[config.mk]
export PLATFORM = asap7
export DESIGN_NAME = seq_prefix_adder32
export DESIGN_NICKNAME = d
export VERILOG_FILES = /design/src/rtl/seq_adder_pkg.sv /design/src/rtl/nibble_prefix_slice.sv /design/src/rtl/seq_prefix_adder32.sv
export SDC_FILE = /design/constraint.sdc
export NUM_CORES = 1
export LEC_CHECK = 0
export BUFFER_PORTS_ARGS = -buffer_cell BUFx2_ASAP7_75t_R
export CORE_AREA = 1 1 11.1 13.8
export CORNER = BC
export DETAILED_ROUTE_END_ITERATION = 10
export DIE_AREA = 0 0 12.1 14.8
export GPL_ROUTABILITY_DRIVEN = 0
export GPL_TIMING_DRIVEN = 0
export PLACE_DENSITY = 0.78
export SKIP_LAST_GASP = 1
export SYNTH_ARGS = -nofsm -noshare
export SYNTH_HDL_FRONTEND = slang
export SYNTH_SLANG_ARGS = --single-unit
[constraint.sdc]
# times in ps, capacitances in fF
create_clock -name clk -period 340 [get_ports clk]
set_input_delay 17 -clock clk [delete_from_list [all_inputs] [get_ports clk]]
set_output_delay 17 -clock clk [all_outputs]
set_load 1 [all_outputs]
[src/rtl/seq_adder_pkg.sv]
// Shared definitions for the sequential nibble-serial prefix adder.
package seq_adder_pkg;

  localparam int unsigned NIBBLE_W = 4;

  typedef enum logic [1:0] {
    StIdle,
    StRun,
    StDone
  } state_e;

  // Number of nibble steps needed to cover a given operand width.
  function automatic int unsigned nibble_count(input int unsigned width);
    return width / NIBBLE_W;
  endfunction

endpackage

[src/rtl/nibble_prefix_slice.sv]
// Combinational 4-bit adder slice with a two-level parallel-prefix carry tree.
// c3 exposes the carry into bit 3 so the top can derive signed overflow.
module nibble_prefix_slice (
  input  logic [3:0] x,
  input  logic [3:0] y,
  input  logic       cin,
  output logic [3:0] s,
  output logic       cout,
  output logic       c3
);

  logic [3:0] g;
  logic [3:0] p;
  logic       g10, p10, g32, p32;
  logic       g20, p20, g30, p30;
  logic [3:0] c;

  // Bit generate/propagate, prefix combine, then carries and sum.
  always_comb begin
    g = x & y;
    p = x ^ y;

    // Level 1: pairwise groups.
    g10 = g[1] | (p[1] & g[0]);
    p10 = p[1] & p[0];
    g32 = g[3] | (p[3] & g[2]);
    p32 = p[3] & p[2];

    // Level 2: extend groups down to bit 0.
    g20 = g[2] | (p[2] & g10);
    p20 = p[2] & p10;
    g30 = g32 | (p32 & g10);
    p30 = p32 & p10;

    c[0] = cin;
    c[1] = g[0] | (p[0] & cin);
    c[2] = g10 | (p10 & cin);
    c[3] = g20 | (p20 & cin);

    s    = p ^ c;
    cout = g30 | (p30 & cin);
    c3   = c[3];
  end

endmodule

[src/rtl/seq_prefix_adder32.sv]
// Multi-cycle adder: accepts an operand pair, adds one nibble per cycle LSB first
// through a registered carry, then presents sum/cout on a valid/ready handshake.
// Optional signed-overflow output enabled by defining SEQ_ADDER_OVERFLOW_EN.
module seq_prefix_adder32
  import seq_adder_pkg::*;
#(
  parameter int unsigned WIDTH = 32
) (
  input  logic             clk,
  input  logic             rst_n,
  input  logic             in_valid,
  output logic             in_ready,
  input  logic [WIDTH-1:0] a,
  input  logic [WIDTH-1:0] b,
  input  logic             cin,
  output logic             out_valid,
  input  logic             out_ready,
  output logic [WIDTH-1:0] sum,
  output logic             cout,
  output logic             busy
`ifdef SEQ_ADDER_OVERFLOW_EN
  ,
  output logic             ovf
`endif
);

  localparam int unsigned Nibbles = nibble_count(WIDTH);
  localparam int unsigned CntW    = (Nibbles > 1) ? $clog2(Nibbles) : 1;
  localparam logic [CntW-1:0] LastIdx = CntW'(Nibbles - 1);

  if (((WIDTH % NIBBLE_W) != 0) || (WIDTH < NIBBLE_W)) begin : g_width_check
    $error("seq_prefix_adder32: WIDTH must be a multiple of 4 and at least 4");
  end

  state_e           state_q, state_d;
  logic [CntW-1:0]  cnt_q, cnt_d;
  logic [WIDTH-1:0] a_q, a_d;
  logic [WIDTH-1:0] b_q, b_d;
  logic [WIDTH-1:0] sum_q, sum_d;
  logic             carry_q, carry_d;
  logic             cout_q, cout_d;

  logic [3:0]       slice_s;
  logic             slice_cout;
  logic             slice_c3;

`ifdef SEQ_ADDER_OVERFLOW_EN
  logic             ovf_q, ovf_d;
`else
  logic             unused_c3;
  assign unused_c3 = slice_c3;
`endif

  nibble_prefix_slice u_slice (
    .x    (a_q[cnt_q * NIBBLE_W +: NIBBLE_W]),
    .y    (b_q[cnt_q * NIBBLE_W +: NIBBLE_W]),
    .cin  (carry_q),
    .s    (slice_s),
    .cout (slice_cout),
    .c3   (slice_c3)
  );

  // Next-state: accept in idle, one nibble per cycle in run, hold until drained in done.
  always_comb begin
    state_d = state_q;
    cnt_d   = cnt_q;
    a_d     = a_q;
    b_d     = b_q;
    sum_d   = sum_q;
    carry_d = carry_q;
    cout_d  = cout_q;
`ifdef SEQ_ADDER_OVERFLOW_EN
    ovf_d   = ovf_q;
`endif
    unique case (state_q)
      StIdle: begin
        if (in_valid) begin
          a_d     = a;
          b_d     = b;
          carry_d = cin;
          cnt_d   = '0;
          state_d = StRun;
        end
      end
      StRun: begin
        sum_d[cnt_q * NIBBLE_W +: NIBBLE_W] = slice_s;
        carry_d = slice_cout;
        cnt_d   = cnt_q + 1'b1;
        if (cnt_q == LastIdx) begin
          cout_d  = slice_cout;
`ifdef SEQ_ADDER_OVERFLOW_EN
          // Carry into the MSB differs from carry out of it.
          ovf_d   = slice_c3 ^ slice_cout;
`endif
          cnt_d   = '0;
          state_d = StDone;
        end
      end
      StDone: begin
        if (out_ready) begin
          state_d = StIdle;
        end
      end
      default: state_d = StIdle;
    endcase
  end

  // State registers with synchronous active-low reset.
  always_ff @(posedge clk) begin
    if (!rst_n) begin
      state_q <= StIdle;
      cnt_q   <= '0;
      a_q     <= '0;
      b_q     <= '0;
      sum_q   <= '0;
      carry_q <= 1'b0;
      cout_q  <= 1'b0;
`ifdef SEQ_ADDER_OVERFLOW_EN
      ovf_q   <= 1'b0;
`endif
    end else begin
      state_q <= state_d;
      cnt_q   <= cnt_d;
      a_q     <= a_d;
      b_q     <= b_d;
      sum_q   <= sum_d;
      carry_q <= carry_d;
      cout_q  <= cout_d;
`ifdef SEQ_ADDER_OVERFLOW_EN
      ovf_q   <= ovf_d;
`endif
    end
  end

  // Handshake and status outputs decode directly from the registered state.
  always_comb begin
    in_ready  = (state_q == StIdle);
    out_valid = (state_q == StDone);
    busy      = (state_q != StIdle);
  end

  assign sum  = sum_q;
  assign cout = cout_q;
`ifdef SEQ_ADDER_OVERFLOW_EN
  assign ovf  = ovf_q;
`endif

endmodule

; Word-level counts from Yosys, hierarchy flattened
; Cells that the tools add are included.
[totals]
regBits = 103
out_inout_bits = 36
rom_bits = 0
inputBits = 69
n_memories = 0
ram_bits = 0
latch_bits = 0
word_cells = 59
[op_classes]
eq_ne = 6
muxes = 10
mul = 0
magnitude_cmp = 0
n_shift = 4
n_div = 0
n_addsub = 2
n_bitwise = 23
reduce_logical = 7
[ops]
columns = operator, count
row1 = $shiftx A32 B6 Y4, 2
row2 = $neg A5 Y34, 1
row3 = $shift A4 B34 Y32 const A, 1
row4 = $shiftx A4 B34 Y32, 1
row5 = $bwmux W32, 1
row6 = $and A1 B1 Y1, 12
row7 = $or A1 B1 Y1, 8
row8 = $xor A4 B4 Y4, 2
row9 = $mux W2, 3
row10 = $mux W3, 2
row11 = $pmux W2 S3, 1
row12 = $pmux W3 S2, 1
row13 = $reduce_and A2 Y1, 3
row14 = $and A4 B4 Y4, 1
row15 = $ne A2 B2 Y1 const B, 2
row16 = $reduce_bool A2 Y1, 2
row17 = $add A3 B1 Y3 const B, 1
row18 = $eq A3 B3 Y1 const B, 1
row19 = $reduce_and A3 Y1, 1
row20 = $eq A2 B1 Y1 const B, 1
row21 = $eq A2 B2 Y1 const B, 1
row22 = $logic_not A2 Y1, 1
row23 = $ne A2 B1 Y1 const B, 1
row24 = $pmux W1 S2, 1
row25 = $mux W1, 1

; Depth between registers and ports, before layout
; Gate-level depths: netlist of run 1.
[logic_depth]
depth_word = 10
depth_mapped = 12

; Hierarchy
; From an unflattened synthesis of run 1, not the netlist that was laid out.
[hier_totals]
hier_cells = 538
area_unflattened_um2 = 70.990
[by_module_without_submodules]
columns = mod, instances, area_per_inst_um2, cells_each, seq_area_each_um2
row1 = seq_prefix_adder32, 1, 68.613, 519, 30.035
row2 = nibble_prefix_slice, 1, 2.377, 19, 0.000

; Worst setup path before layout of run 1
; No wires, ideal clock.
[synth_timing]
path_kind = register -> register
start = register cnt_q[1]
end = register sum_q[10], in the netlist sum[10]
path_buffers = 1
stages_incl_launch_ff = 11
arrival_ps = 291.6
period_less_slack_ps = 307.0
setup_ps = 15.4
slack_ps = 33.0
t_required_ps = 324.6
path_cell_list = DFFHQNx1 > BUFx6f > AND2x4 > AO33x2 > AO21x1 > AOI211x1 > MAJx2 > MAJx2 > INVx1 > FAx1 > OA211x2
[synth_between]
elab_chain_cells = 10
word_cells_on_any_way = 21
[synth_rtl]
columns = element, line_no
row1 = start: declaration, seq_prefix_adder32.sv:36  ; logic [CntW-1:0] cnt_q, cnt_d;
row2 = start signal: assignment, seq_prefix_adder32.sv:123  ; cnt_q <= cnt_d;
row3 = $shiftx A32 B6 Y4 (on tied branches), "seq_prefix_adder32.sv:55, seq_prefix_adder32.sv:56"
row4 = $xor A4 B4 Y4 or $and A4 B4 Y4 (tied branches), "nibble_prefix_slice.sv:21, nibble_prefix_slice.sv:20"
row5 = $and A1 B1 Y1, nibble_prefix_slice.sv:24  ; g10 = g[1] | (p[1] & g[0]);
row6 = $or A1 B1 Y1, nibble_prefix_slice.sv:24
row7 = $and A1 B1 Y1, nibble_prefix_slice.sv:30  ; g20 = g[2] | (p[2] & g10);
row8 = $or A1 B1 Y1, nibble_prefix_slice.sv:30
row9 = $or A1 B1 Y1, nibble_prefix_slice.sv:38  ; c[3] = g20 | (p20 & cin);
row10 = $xor A4 B4 Y4, nibble_prefix_slice.sv:40  ; s = p ^ c;
row11 = $shiftx A4 B34 Y32, seq_prefix_adder32.sv:86  ; sum_d[cnt_q * NIBBLE_W +: NIBBLE_W] = slice_s;
row12 = $bwmux W32 *, seq_prefix_adder32.sv:86
row13 = end signal: assignment, seq_prefix_adder32.sv:126  ; sum_q <= sum_d;
row14 = end: declaration, seq_prefix_adder32.sv:39  ; logic [WIDTH-1:0] sum_q, sum_d;
; Every way passes the cells marked *; elsewhere a longest branch is shown, timed or not.
; A chain may end at the register's enable or synchronous reset.

; Worst setup path after layout of run 1
[layout_timing]
start = register cnt_q[1]
end = register sum_q[7], in the netlist sum[7]
; Same word-level chain as after synthesis.

==> key figures, run 1 <==
Synth
  • Syn_nets: 591
  • Largest family of logic cells by synthesized area: compound AO/OA/AOI/OAI gates
  • Yosys cell types: 34
  • Synth Area per Inst: 0.133 um2
  • Synth top area share: 0.434
  • Cell count after synthesis: 520
  • Area leader, netlist: DFFHQNx1
  • Yosys Warn Count: 1
  • Post-synthesis adder-cell area fraction: 0.00969
  • Synth Cell Area: 69.2 um2
  • Synth top area cells: DFFHQNx1 (43%), OA211x2 (17%), NAND2x1 (12%), AO21x1 (4.4%), AND2x2 (4.0%)
  • Flops & latches, synth: roughly 100
  • Simple-gate area share of the yosys netlist: 0.193
  • Compound-cell area share of the yosys netlist: 0.272
  • XOR/XNOR Fraction of Synth Area: 0.0116
  • Post-synthesis sequential area ratio: 0.434

Timing
  • Worst Max-Slew Pin Slew: 54.0 ps
  • Setup_tns: 0 ps
  • Final Hold Violating Endpoints: 0
  • Tcrit/Tclk final: 0.885
  • RSZ-0062 raised after global routing: no
  • Fmax: 3320 MHz
  • Pins Over Slew Limit: 0
  • # setup viols final: 0
  • Skew final: between 5 and 6 ps
  • Min cycle time layout: between 300 and 400 ps
  • Slew HR: 0.831

Die
  • Die X: between 10 and 15 um
  • Core area: between 100 and 150 um2
  • Top Ports: between 100 and 150
  • FP Rows: 47
  • Die ar.: 179 um2
  • Starting Density: 0.543
  • Die H: around 15 um

Cells and area
  • Fill cells: about 600
  • Nets: 850
  • Ant diodes: 0
  • Fraction of layout cells with a size suffix above 1: 0.591
  • Finished Layout Cells: approximately 880
  • Fin util: 0.727
  • Area delta synth->final: 34.0%

Place
  • Number of buffers added on ports: 103
  • Dpl cells: slightly above 700
  • Detailed Place HPWL: 1.16 mm

Route
  • Wire length on M4: 131 um
  • Routed wl M3: around 910 um
  • DRC: 0
  • Vias: between 5000 and 6000
  • Routed length on M2: between 500 and 600 um
  • Via/cell ratio: between 6 and 7
  • DR WL/cell: between 1.5 and 2 um
  • 1st-pass router iterations: 4
  • Routed wire length: about 1.7 mm
  • Final ANT Viol Nets: 0
  • Iteration-0 DRC Markers: 141

Clock tree
  • CTS tree: built
  • Clock-pin transition on the worst setup and hold timing paths: 25 ps
  • Clock latency on the worst-skew pair: 53 ps
  • CTS H-tree lvls: 3
  • CTS max path bufs: 2
  • Number of sinks on the clock net: ~100
  • CTS buffer count: 9
  • Clk root buf: BUFx4
  • Post-CTS sizing: 0

Pwr
  • Worst IR drop on VDD: 4.39 mV
  • Power Dens Cells: ~12000 nW/um2
  • Leak Pwr: between 50 and 60 nW

Global route
  • Grt ovf: 0
  • First-pass GRT wire length: about 2.7 mm
  • Number of global-route vias before repair: approximately 5600
  • Pin count of the biggest net entering global routing: 20
  • Global Route Usage Sum: 0.116

Worst setup path
  • Worst endpoint required time: approximately 380 ps
  • Reg2Reg Setup Slack: ~40 ps
  • Reg-to-Reg Start: cnt_q[1]
  • CP Capture Type: flop
  • Startpoint Class: flop
  • R2R depth: 12
  • FF-to-FF End: sum[7]
  • CP max FO: 10
  • Worst setup endpoint: sum[7]
  • WS Path Type: flop to flop
  • Crit path from: cnt_q[1]
  • Worst EP arrival: approximately 340 ps

Flow run
  • Max-capacitance violation count: 0

Outcome
  • Status: completed

Hold path
  • Hold Crit Class: input pin to flop
where the power goes:
group	switching, mW	internal [mW]	leakage (nW)
logic	0.119	0.142	40.6
registers	0.0194	0.489	16.7
clock network	0.179	0.120	1.71
total	0.317	0.751	59.0
synthesized netlist by cell type:
library cell	instances
DFFHQNx1	103
OA211x2	103
NAND2x1	92
INVx1	46
BUFx2	38
AO21x1	35
AND2x2	32
AND3x1	9
OR3x1	7
AO32x1	6
NOR2x1	5
BUFx3	4
AO221x1	3
AO22x1	3
OA21x2	3
XOR2x2	3
AO33x2	2
AOI211x1	2
AOI21x1	2
AOI221x1	2
FAx1	2
MAJx2	2
OA222x2	2
OR2x2	2
OR4x1	2
XNOR2x2	2
AND2x4	1
BUFx4f	1
BUFx6f	1
INVx2	1
INVx3	1
NOR3x1	1
OA22x2	1
OAI21x1	1
placed cells by master (no fill, tap or decap), types with 6 or more instances in the layout:
master	count
AND3x1	9
BUFx2	285
DFFHQNx1	103
NAND2x1	92
AO21x1	35
AND2x2	32
AO32x1	6
OA211x2	103
BUFx4	9
INVx1	46
OR3x1	7
metal layers:
metal,part of all wire,track usage
M2,0.35,0.232
M3,0.54,0.263
M4,0.077,0.0296
M5,0.037,0.0350
M6,0,0
M7,0,0
how the worst min path moves through the flow:
stage,from,endpoint,slack [ps],cells past startpoint
6_report,rst_n,a_q[18],3,2
4_1_cts,in_valid,state_q[0],2,3
5_1_grt,in_valid,state_q[0],1,3
3_5_place_dp,out_ready,state_q[1],38,3
3_3_place_gp,out_ready,state_q[1],38,3
2_1_floorplan,out_ready,state_q[1],25,2
registers in the layout, summed over array words and instances (netlist names):
signal and count:
b_q 32, sum 32, state_q 2, cnt_q 3, carry_q 1, cout 1, a_q 32
through the flow:
stage	power, mW	setup WS, ps	hold slack, ps	instance area (um2)
floorplan	0.694	33.0	24.7	69.2
global placement	0.740	-14.1	37.8	79.5
detailed placement	0.742	-11.1	38.5	79.5
CTS	1.06	43.1	1.88	92.7
global route	1.09	31.2	1.07	92.7
finish	1.07	39.1	2.70	92.7
cell type report:
class,count,area (um2),share of cell area
plain buffers,44,3.38,0.0365
repair buffers,248,18.1,0.195
clock inverters,6,1.31,0.0142
clock buffers,10,1.36,0.0146
inverters,48,2.14,0.0231
well taps,94,2.74,0.0296
flip-flops and latches,103,30.0,0.324
multi-input cells,325,33.7,0.363
critical path: stages, from the launching register on:
cell and delay (ps):
DFFHQNx1 41, BUFx6f 20, BUFx4f 20, AND2x2 17, AO21x1 16, AO21x1 17
AOI211x1 22, MAJx2 27, MAJx2 18, INVx1 10, FAx1 18, XOR2x2 38
OA211x2 24
cells by family (layout without fill, tap and decap cells):
kind of cell    Yosys count  in the layout
compound gates          165            165
simple gates            151            151
flops                   103            103
fa+ha+maj                 4              4
buf+inv                  92            356
xor+xnor                  5              5
timing repair:
action,4_1_cts,5_1_grt
setup buffers,1,0
hold endpoints to repair,77,0
setup endpoints to repair,8,0
hold buffers,144,0
(Power assumes the default switching activity.)
==> inputs of run 2 (changes only) <==
- REMOVE_ABC_BUFFERS: unset -> 1
- SETUP_SLACK_MARGIN: unset -> 5.0
==> key figures, run 2 (synthesis results as in run 1) <==
Timing
  • Slew HR: 0.259 (-0.572)
  • Tcrit/Tclk final: 0.952 (+0.0672)
  • RSZ-0062 raised after global routing: no
  • Final Hold Violating Endpoints: 0 (unchanged)
  • Worst Max-Slew Pin Slew: 237 ps (+183 ps)
  • Skew final: 3.30 ps (-1.99 ps)
  • Min cycle time layout: 324 ps (+22.9 ps)
  • Fmax: 3090 MHz (-7.1%)
  • # setup viols final: 0 (unchanged)
  • Post-route setup slack: 16.2 ps (-22.9 ps)
  • Pins Over Slew Limit: 0 (unchanged)
  • Setup_tns: 0 ps (unchanged)

Clock tree
  • CTS buffer count: 9 (unchanged)
  • Clk root buf: BUFx4
  • CTS max path bufs: 2 (unchanged)
  • Clock latency on the worst-skew pair: 50 ps (-3 ps)
  • CTS H-tree lvls: 3 (unchanged)
  • Clock-pin transition on the worst setup and hold timing paths: 23 ps (-2 ps)
  • CTS tree: built
  • Number of sinks on the clock net: 103 (unchanged)

Global route
  • Number of global-route vias before repair: 5385 (-4.2%)
  • Global Route Usage Sum: 0.101 (-0.0151)
  • First-pass GRT wire length: 2.38 mm (-11%)
  • Pin count of the biggest net entering global routing: 104 (+420%)
  • Grt ovf: 0 (unchanged)

Worst setup path
  • Startpoint Class: flop
  • R2R depth: 10 (-2)
  • Worst setup endpoint: sum[11]
  • CP Capture Type: flop
  • Reg2Reg Setup Slack: 16 ps (-23 ps)
  • Reg-to-Reg Start: cnt_q[1]
  • FF-to-FF End: sum[11]
  • CP max FO: 18 (+8)
  • Worst endpoint required time: 380 ps (-3 ps)
  • Worst EP arrival: 364 ps (+20 ps)
  • Crit path from: cnt_q[1]
  • WS Path Type: flop to flop

Route
  • 1st-pass router iterations: 4 (unchanged)
  • Final ANT Viol Nets: 0 (unchanged)
  • DR WL/cell: 1.81 um (-6.3%)
  • Via/cell ratio: 6.69 (-1.4%)
  • Vias: 5524 (-7.3%)
  • Iteration-0 DRC Markers: 142 (+0.71%)
  • Routed wire length: 1.49 mm (-12%)
  • DRC: 0 (unchanged)

Cells and area
  • Most frequent cells in the layout: BUFx2 (235), OA211x2 (103), DFFHQNx1 (100), NAND2x1 (91), INVx1 (45)
  • Fraction of layout cells with a size suffix above 1: 0.568 (-0.0223)
  • Fill cells: 637 (+6.0%)
  • Final Instance Area: 89.0 um2 (-4.0%)
  • Commonest non-fill, non-tap cell in the layout: BUFx2
  • Nets: 798 (-6.1%)
  • Ant diodes: 0 (unchanged)
  • Area delta synth->final: 28.5%

Pwr
  • Sequential group share of total power: 0.493 (+0.017)
  • Internal: 0.747 mW (-0.55%)
  • Sw frac: 0.277 (-0.0195)
  • Sw Pwr: 0.286 mW (-9.6%)
  • Worst IR drop on VDD: 4.01 mV (-8.6%)
  • Clock power share: 0.268 (-0.012)
  • Overall power: 1.03 mW (-3.2%)
  • Leak Pwr: 56.9 nW (-3.5%)
  • Comb pwr share: 0.240 (-0.004)
  • Power Dens Cells: 11600 nW/um2 (+0.85%)

Place
  • Number of buffers added on ports: 104 (+0.97%)
  • Pre-CTS WS: -102 ps (-90.8 ps)
  • Placed cell areas: 77.2 um2 (-2.9%)
  • Detailed Place HPWL: 920 um (-21%)

Die
  • Die H: 14.8 um (unchanged)
  • Die ar.: 179 um2 (unchanged)
  • Top Ports: 105 (unchanged)
  • Die X: 12.1 um (unchanged)
  • Starting Density: 0.543 (unchanged)
  • Core area: 127 um2 (unchanged)
  • FP Rows: 47 (unchanged)

Flow run
  • Max-capacitance violation count: 0 (unchanged)

Hold path
  • Hold Crit Class: input pin to flop

Outcome
  • Status: completed
[run 2: final cells by class]
cell class / count / area, um2 / area share
Clock inverter: 3 / 0.277 / 0.00311
Clock buffer: 13 / 1.57 / 0.0177
Inverter: 48 / 2.16 / 0.0243
Tap cell: 94 / 2.74 / 0.0308
Sequential cell: 103 / 30.1 / 0.338
Timing Repair Buffer: 240 / 18.4 / 0.207
Multi-Input combinational cell: 325 / 33.7 / 0.379
[run 2: power by group through the flow]
| stage | clock [mW] | sequential (mW) | combinational (mW) |
|---|---|---|---|
| 6_report | 0.276 | 0.509 | 0.248 |
| 5_1_grt | 0.290 | 0.511 | 0.259 |
| 4_1_cts | 0.278 | 0.510 | 0.245 |
| 3_5_place_dp | 0 | 0.527 | 0.209 |
| 3_3_place_gp | 0 | 0.527 | 0.226 |
| 2_1_floorplan | 0 | 0.525 | 0.176 |
[run 2: repair_timing]
action,in CTS,in global routing
endpoints found under the hold margin,65,0
endpoints found under the setup margin,32,16
hold buffers,130,0
gates resized for setup,6,0
setup buffers,1,2
pin swaps,1,0
[run 2: how the worst min path moves through the flow]
stage                   start          to  slack, ps  cells past startpoint
global route         in_valid  state_q[0]          4                      3
CTS                  in_valid  state_q[0]          4                      3
detailed placement  out_ready  state_q[1]         38                      3
floorplan               rst_n  state_q[0]         16                      1
finish               in_valid  state_q[0]          6                      3
global placement    out_ready  state_q[1]         38                      3
[run 2: layer usage]
layer | up-vias | GRT usage | share of wire | routed length (um)
M5 | 0 | 0.0443 | 0.054 | 81
M3 | 310 | 0.210 | 0.51 | 757
M7 | - | 0 | 0 | 0
M2 | 2922 | 0.214 | 0.36 | 536
M6 | 0 | 0 | 0 | 0
M1 | 2212 | - | - | -
M4 | 80 | 0.0243 | 0.078 | 116
[run 2: worst max-delay path, cell delays in order, from the launching register on]
cell and delay [ps]:
DFFHQNx3 73, INVx3 31, AND2x2 31, AO221x1 28, AOI211x1 15, MAJx2 27
MAJx2 21, INVx1 10, FAx1 15, XOR2x2 36, OA211x2 23
[run 2: metrics by stage]
stage	util	std cells	hold slack, ps
floorplan	-	476	16.5
global placement	0.597	674	37.9
detailed placement	0.605	677	38.0
CTS	0.696	824	3.92
global route	0.698	826	3.54
finish	0.698	826	5.57
==> inputs of run 3 (changes only) <==
- ABC_AREA: unset -> 1
- CORE_AREA: 1 1 11.1 13.8 -> 1 1 11.4 14.2
- DIE_AREA: 0 0 12.1 14.8 -> 0 0 12.4 15.2
- PLACE_DENSITY: 0.78 -> 0.79
==> key figures, run 3 <==
Outcome
  • Status: completed

Clock tree
  • CTS buffer count: 9 (unchanged)
  • Clk root buf: BUFx4
  • Clock latency on the worst-skew pair: 50 ps (about the same)
  • CTS max path bufs: 2 (unchanged)
  • CTS H-tree lvls: 3 (unchanged)
  • CTS tree: built
  • Number of sinks on the clock net: 103 (unchanged)
  • Clock-pin transition on the worst setup and hold timing paths: 23 ps (about the same)

Pwr
  • Worst IR drop on VDD: 4.25 mV (+6.0%)
  • Sequential group share of total power: 0.490 (-0.003)
  • Sw Pwr: 0.327 mW (+14%)
  • Clock power share: 0.274 (+0.006)
  • Internal: 0.729 mW (-2.4%)
  • Overall power: 1.06 mW (+2.1%)
  • Leak Pwr: 55.2 nW (-3.1%)
  • Power Dens Cells: 11100 nW/um2 (-4.6%)
  • Comb pwr share: 0.236 (-0.004)
  • Sw frac: 0.309 (+0.0322)

Hold path
  • WHS Endpoint: a_q[15]
  • Hold path startpoint: a[15]
  • Hold Crit Class: input pin to flop
  • Worst hold stages: 4 (+1)

Cells and area
  • Fin util: 0.709 (+0.0108)
  • Area delta synth->final: 27.1%
  • Fraction of layout cells with a size suffix above 1: 0.469 (-0.0989)
  • Nets: 850 (+6.5%)
  • Commonest non-fill, non-tap cell in the layout: BUFx2
  • Final Instance Area: 95.2 um2 (+7.0%)
  • Most frequent cells in the layout: BUFx2 (236), AOI21x1 (107), DFFHQNx1 (102), OA21x2 (83), NOR2x1 (71)
  • Ant diodes: 0 (unchanged)

Die
  • Top Ports: 105 (unchanged)
  • Die ar.: 188 um2 (+5.2%)
  • Die H: 15.2 um (+2.7%)
  • Die X: 12.4 um (+2.5%)
  • Starting Density: 0.558 (+0.0148)
  • FP Rows: 48 (+2.1%)
  • Core area: 134 um2 (+5.4%)

Global route
  • Grt ovf: 0 (unchanged)
  • Number of global-route vias before repair: 5758 (+6.9%)
  • Global Route Usage Sum: 0.0989 (-0.00224)
  • First-pass GRT wire length: 2.44 mm (+2.3%)
  • Pin count of the biggest net entering global routing: 62 (-40%)

Timing
  • Final Hold Violating Endpoints: 0 (unchanged)
  • Min cycle time layout: 322 ps (-2.24 ps)
  • Tcrit/Tclk final: 0.946 (-0.00660)
  • Pins Over Slew Limit: 0 (unchanged)
  • Skew final: 3.30 ps (-0.0000700 ps)
  • Worst Max-Slew Pin Slew: 126 ps (-112 ps)
  • Fmax: 3110 MHz (+0.70%)
  • # setup viols final: 0 (unchanged)
  • Slew HR: 0.608 (+0.349)
  • RSZ-0062 raised after global routing: no

Place
  • Detailed Place HPWL: 950 um (+3.3%)
  • Number of buffers added on ports: 104 (unchanged)
  • Placed cell areas: 83.1 um2 (+7.7%)

Worst setup path
  • FF-to-FF End: sum[15]
  • Cell family with most CP delay: flip-flops
  • Crit path buf inv count: 1 (-1)
  • Worst path cell trace: INVx3, OAI21x1, AOI21x1, NOR2x1, NAND2x1, OAI21x1, FAx1, XNOR2x2, AOI21x1
  • Reg2Reg Setup Slack: 18 ps (+2 ps)
  • Startpoint Class: flop
  • Reg-to-Reg Start: cnt_q[1]
  • Worst endpoint required time: 380 ps (about the same)
  • CP max FO: 20 (+2)
  • Worst path slowest cell: DFFHQNx3
  • Max stage delay on crit path: 87 ps (+14 ps)
  • Worst EP arrival: 362 ps (-3 ps)
  • WS Path Type: flop to flop
  • CP Capture Type: flop
  • R2R depth: 9 (-1)

Synth
  • Flops & latches, synth: 103 (unchanged)
  • Synth Area per Inst: 0.134 um2 (+0.39%)
  • Cell count after synthesis: 561 (+7.9%)
  • Yosys Warn Count: 1 (unchanged)
  • Synth Flop Type: DFFHQNx1
  • Synth top area share: 0.401 (-0.0333)
  • Synth top area cells: DFFHQNx1 (40%), AOI21x1 (17%), OA21x2 (11%), NOR2x1 (8.3%), OAI21x1 (5.8%)
  • Synth async-reset ratio: 0 (unchanged)
  • Post-synthesis sequential area ratio: 0.401 (-0.0333)
  • Commonest cells post-synth: AOI21x1 (107), DFFHQNx1 (103), OA21x2 (83)
  • Count leader, synth: AOI21x1
  • Synth Cell Area: 75.0 um2 (+8.3%)
  • Area leader, netlist: DFFHQNx1
  • Yosys cell types: 24 (-29%)

Route
  • Iteration-0 DRC Markers: 112 (-21%)
  • Routed wire length: 1.47 mm (-1.4%)
  • Vias: 5576 (+0.94%)
  • 1st-pass router iterations: 4 (unchanged)
  • Via/cell ratio: 6.34 (-5.3%)
  • Final ANT Viol Nets: 0 (unchanged)
  • DRC: 0 (unchanged)
  • DR WL/cell: 1.67 um (-7.5%)

Flow run
  • Max-capacitance violation count: 0 (unchanged)
## run 3: cell count changes in the layout (fill, tap and decap cells not counted), sizes merged, moves of 29 or more
cell / previous run / this run
OAI21: 1 / 37
NAND2: 92 / 5
AOI21: 2 / 107
AND2: 33 / 4
OA21: 3 / 83
OA211: 103 / 2
NOR2: 5 / 81
## run 3: worst max path at each step
stage	to	slack [ps]	depth (start not counted)	startpoint
after floorplan	cnt_q[2]	-88	3	state_q[1]
after global placement	sum[4]	-156	9	cnt_q[0]
after detailed placement	sum[24]	-123	8	cnt_q[1]
after CTS	sum[3]	13	9	cnt_q[1]
after global routing	sum[3]	7	10	cnt_q[0]
final	sum[15]	18	9	cnt_q[1]
## run 3: cell type report
| type | instances | area (um2) |
|---|---|---|
| clock buffer | 10 | 1.36 |
| clock inverter | 6 | 0.802 |
| fill | 673 | 39.1 |
| inverter | 55 | 2.61 |
| multi-input combinational | 366 | 38.7 |
| sequential | 103 | 30.1 |
| tap | 96 | 2.80 |
| timing repair buffer | 244 | 18.9 |
## run 3: cell families (layout without fill, tap and decap cells)
| group | count (synthesis) | after routing | synth area share |
|---|---|---|---|
| adder cells (fa/ha/maj) | 2 | 2 | 0.00545 |
| AO/OA/AOI/OAI | 258 | 258 | 0.374 |
| XOR/XNOR | 5 | 5 | 0.0111 |
| AND/OR/NAND/NOR | 101 | 101 | 0.126 |
| buffers and inverters | 92 | 315 | 0.0829 |
| flip-flops | 103 | 103 | 0.401 |
## run 3: power by group through the flow
| stage | logic, mW | clock network (mW) | registers, mW |
|---|---|---|---|
| after floorplan | 0.190 | 0 | 0.535 |
| after global placement | 0.235 | 0 | 0.538 |
| after detailed placement | 0.210 | 0 | 0.534 |
| after CTS | 0.248 | 0.290 | 0.516 |
| after global routing | 0.260 | 0.303 | 0.519 |
| final | 0.249 | 0.289 | 0.517 |
## run 3: per-stage QoR
step,setup slack [ps],cells,hold slack [ps],TNS [ps]
floorplan,-88.0,524,17.1,-7037
global placement,-156,724,34.0,-12417
detailed placement,-123,729,34.1,-2471
CTS,12.9,880,1.35,0
global route,6.91,880,0.223,0
finish,18.5,880,2.82,0
## run 3: routing by layer
metal / up-vias / share of wire / wire length (um) / GRT usage
M2: 2970 / 0.34 / 494 / 0.186
M5: 0 / 0.043 / 63 / 0.0366
M6: 0 / 0 / 0 / 0
M1: 2295 / - / - / -
M4: 68 / 0.072 / 106 / 0.0279
M3: 243 / 0.55 / 806 / 0.227
M7: - / 0 / 0 / 0
## run 3: timing repair
item,CTS,global route
endpoints found under the hold margin,68,0
hold buffers,132,0
pin swaps,2,0
setup buffers,3,0
resized for setup,3,1
setup endpoints to repair,34,11
## run 3: worst reg2reg max path, stage delays in order, from the launching register on
cell and delay (ps):
DFFHQNx3 87, INVx3 55, OAI21x1 25, AOI21x1 11, NOR2x1 23, NAND2x1 19
OAI21x1 16, FAx1 21, XNOR2x2 42, AOI21x1 15
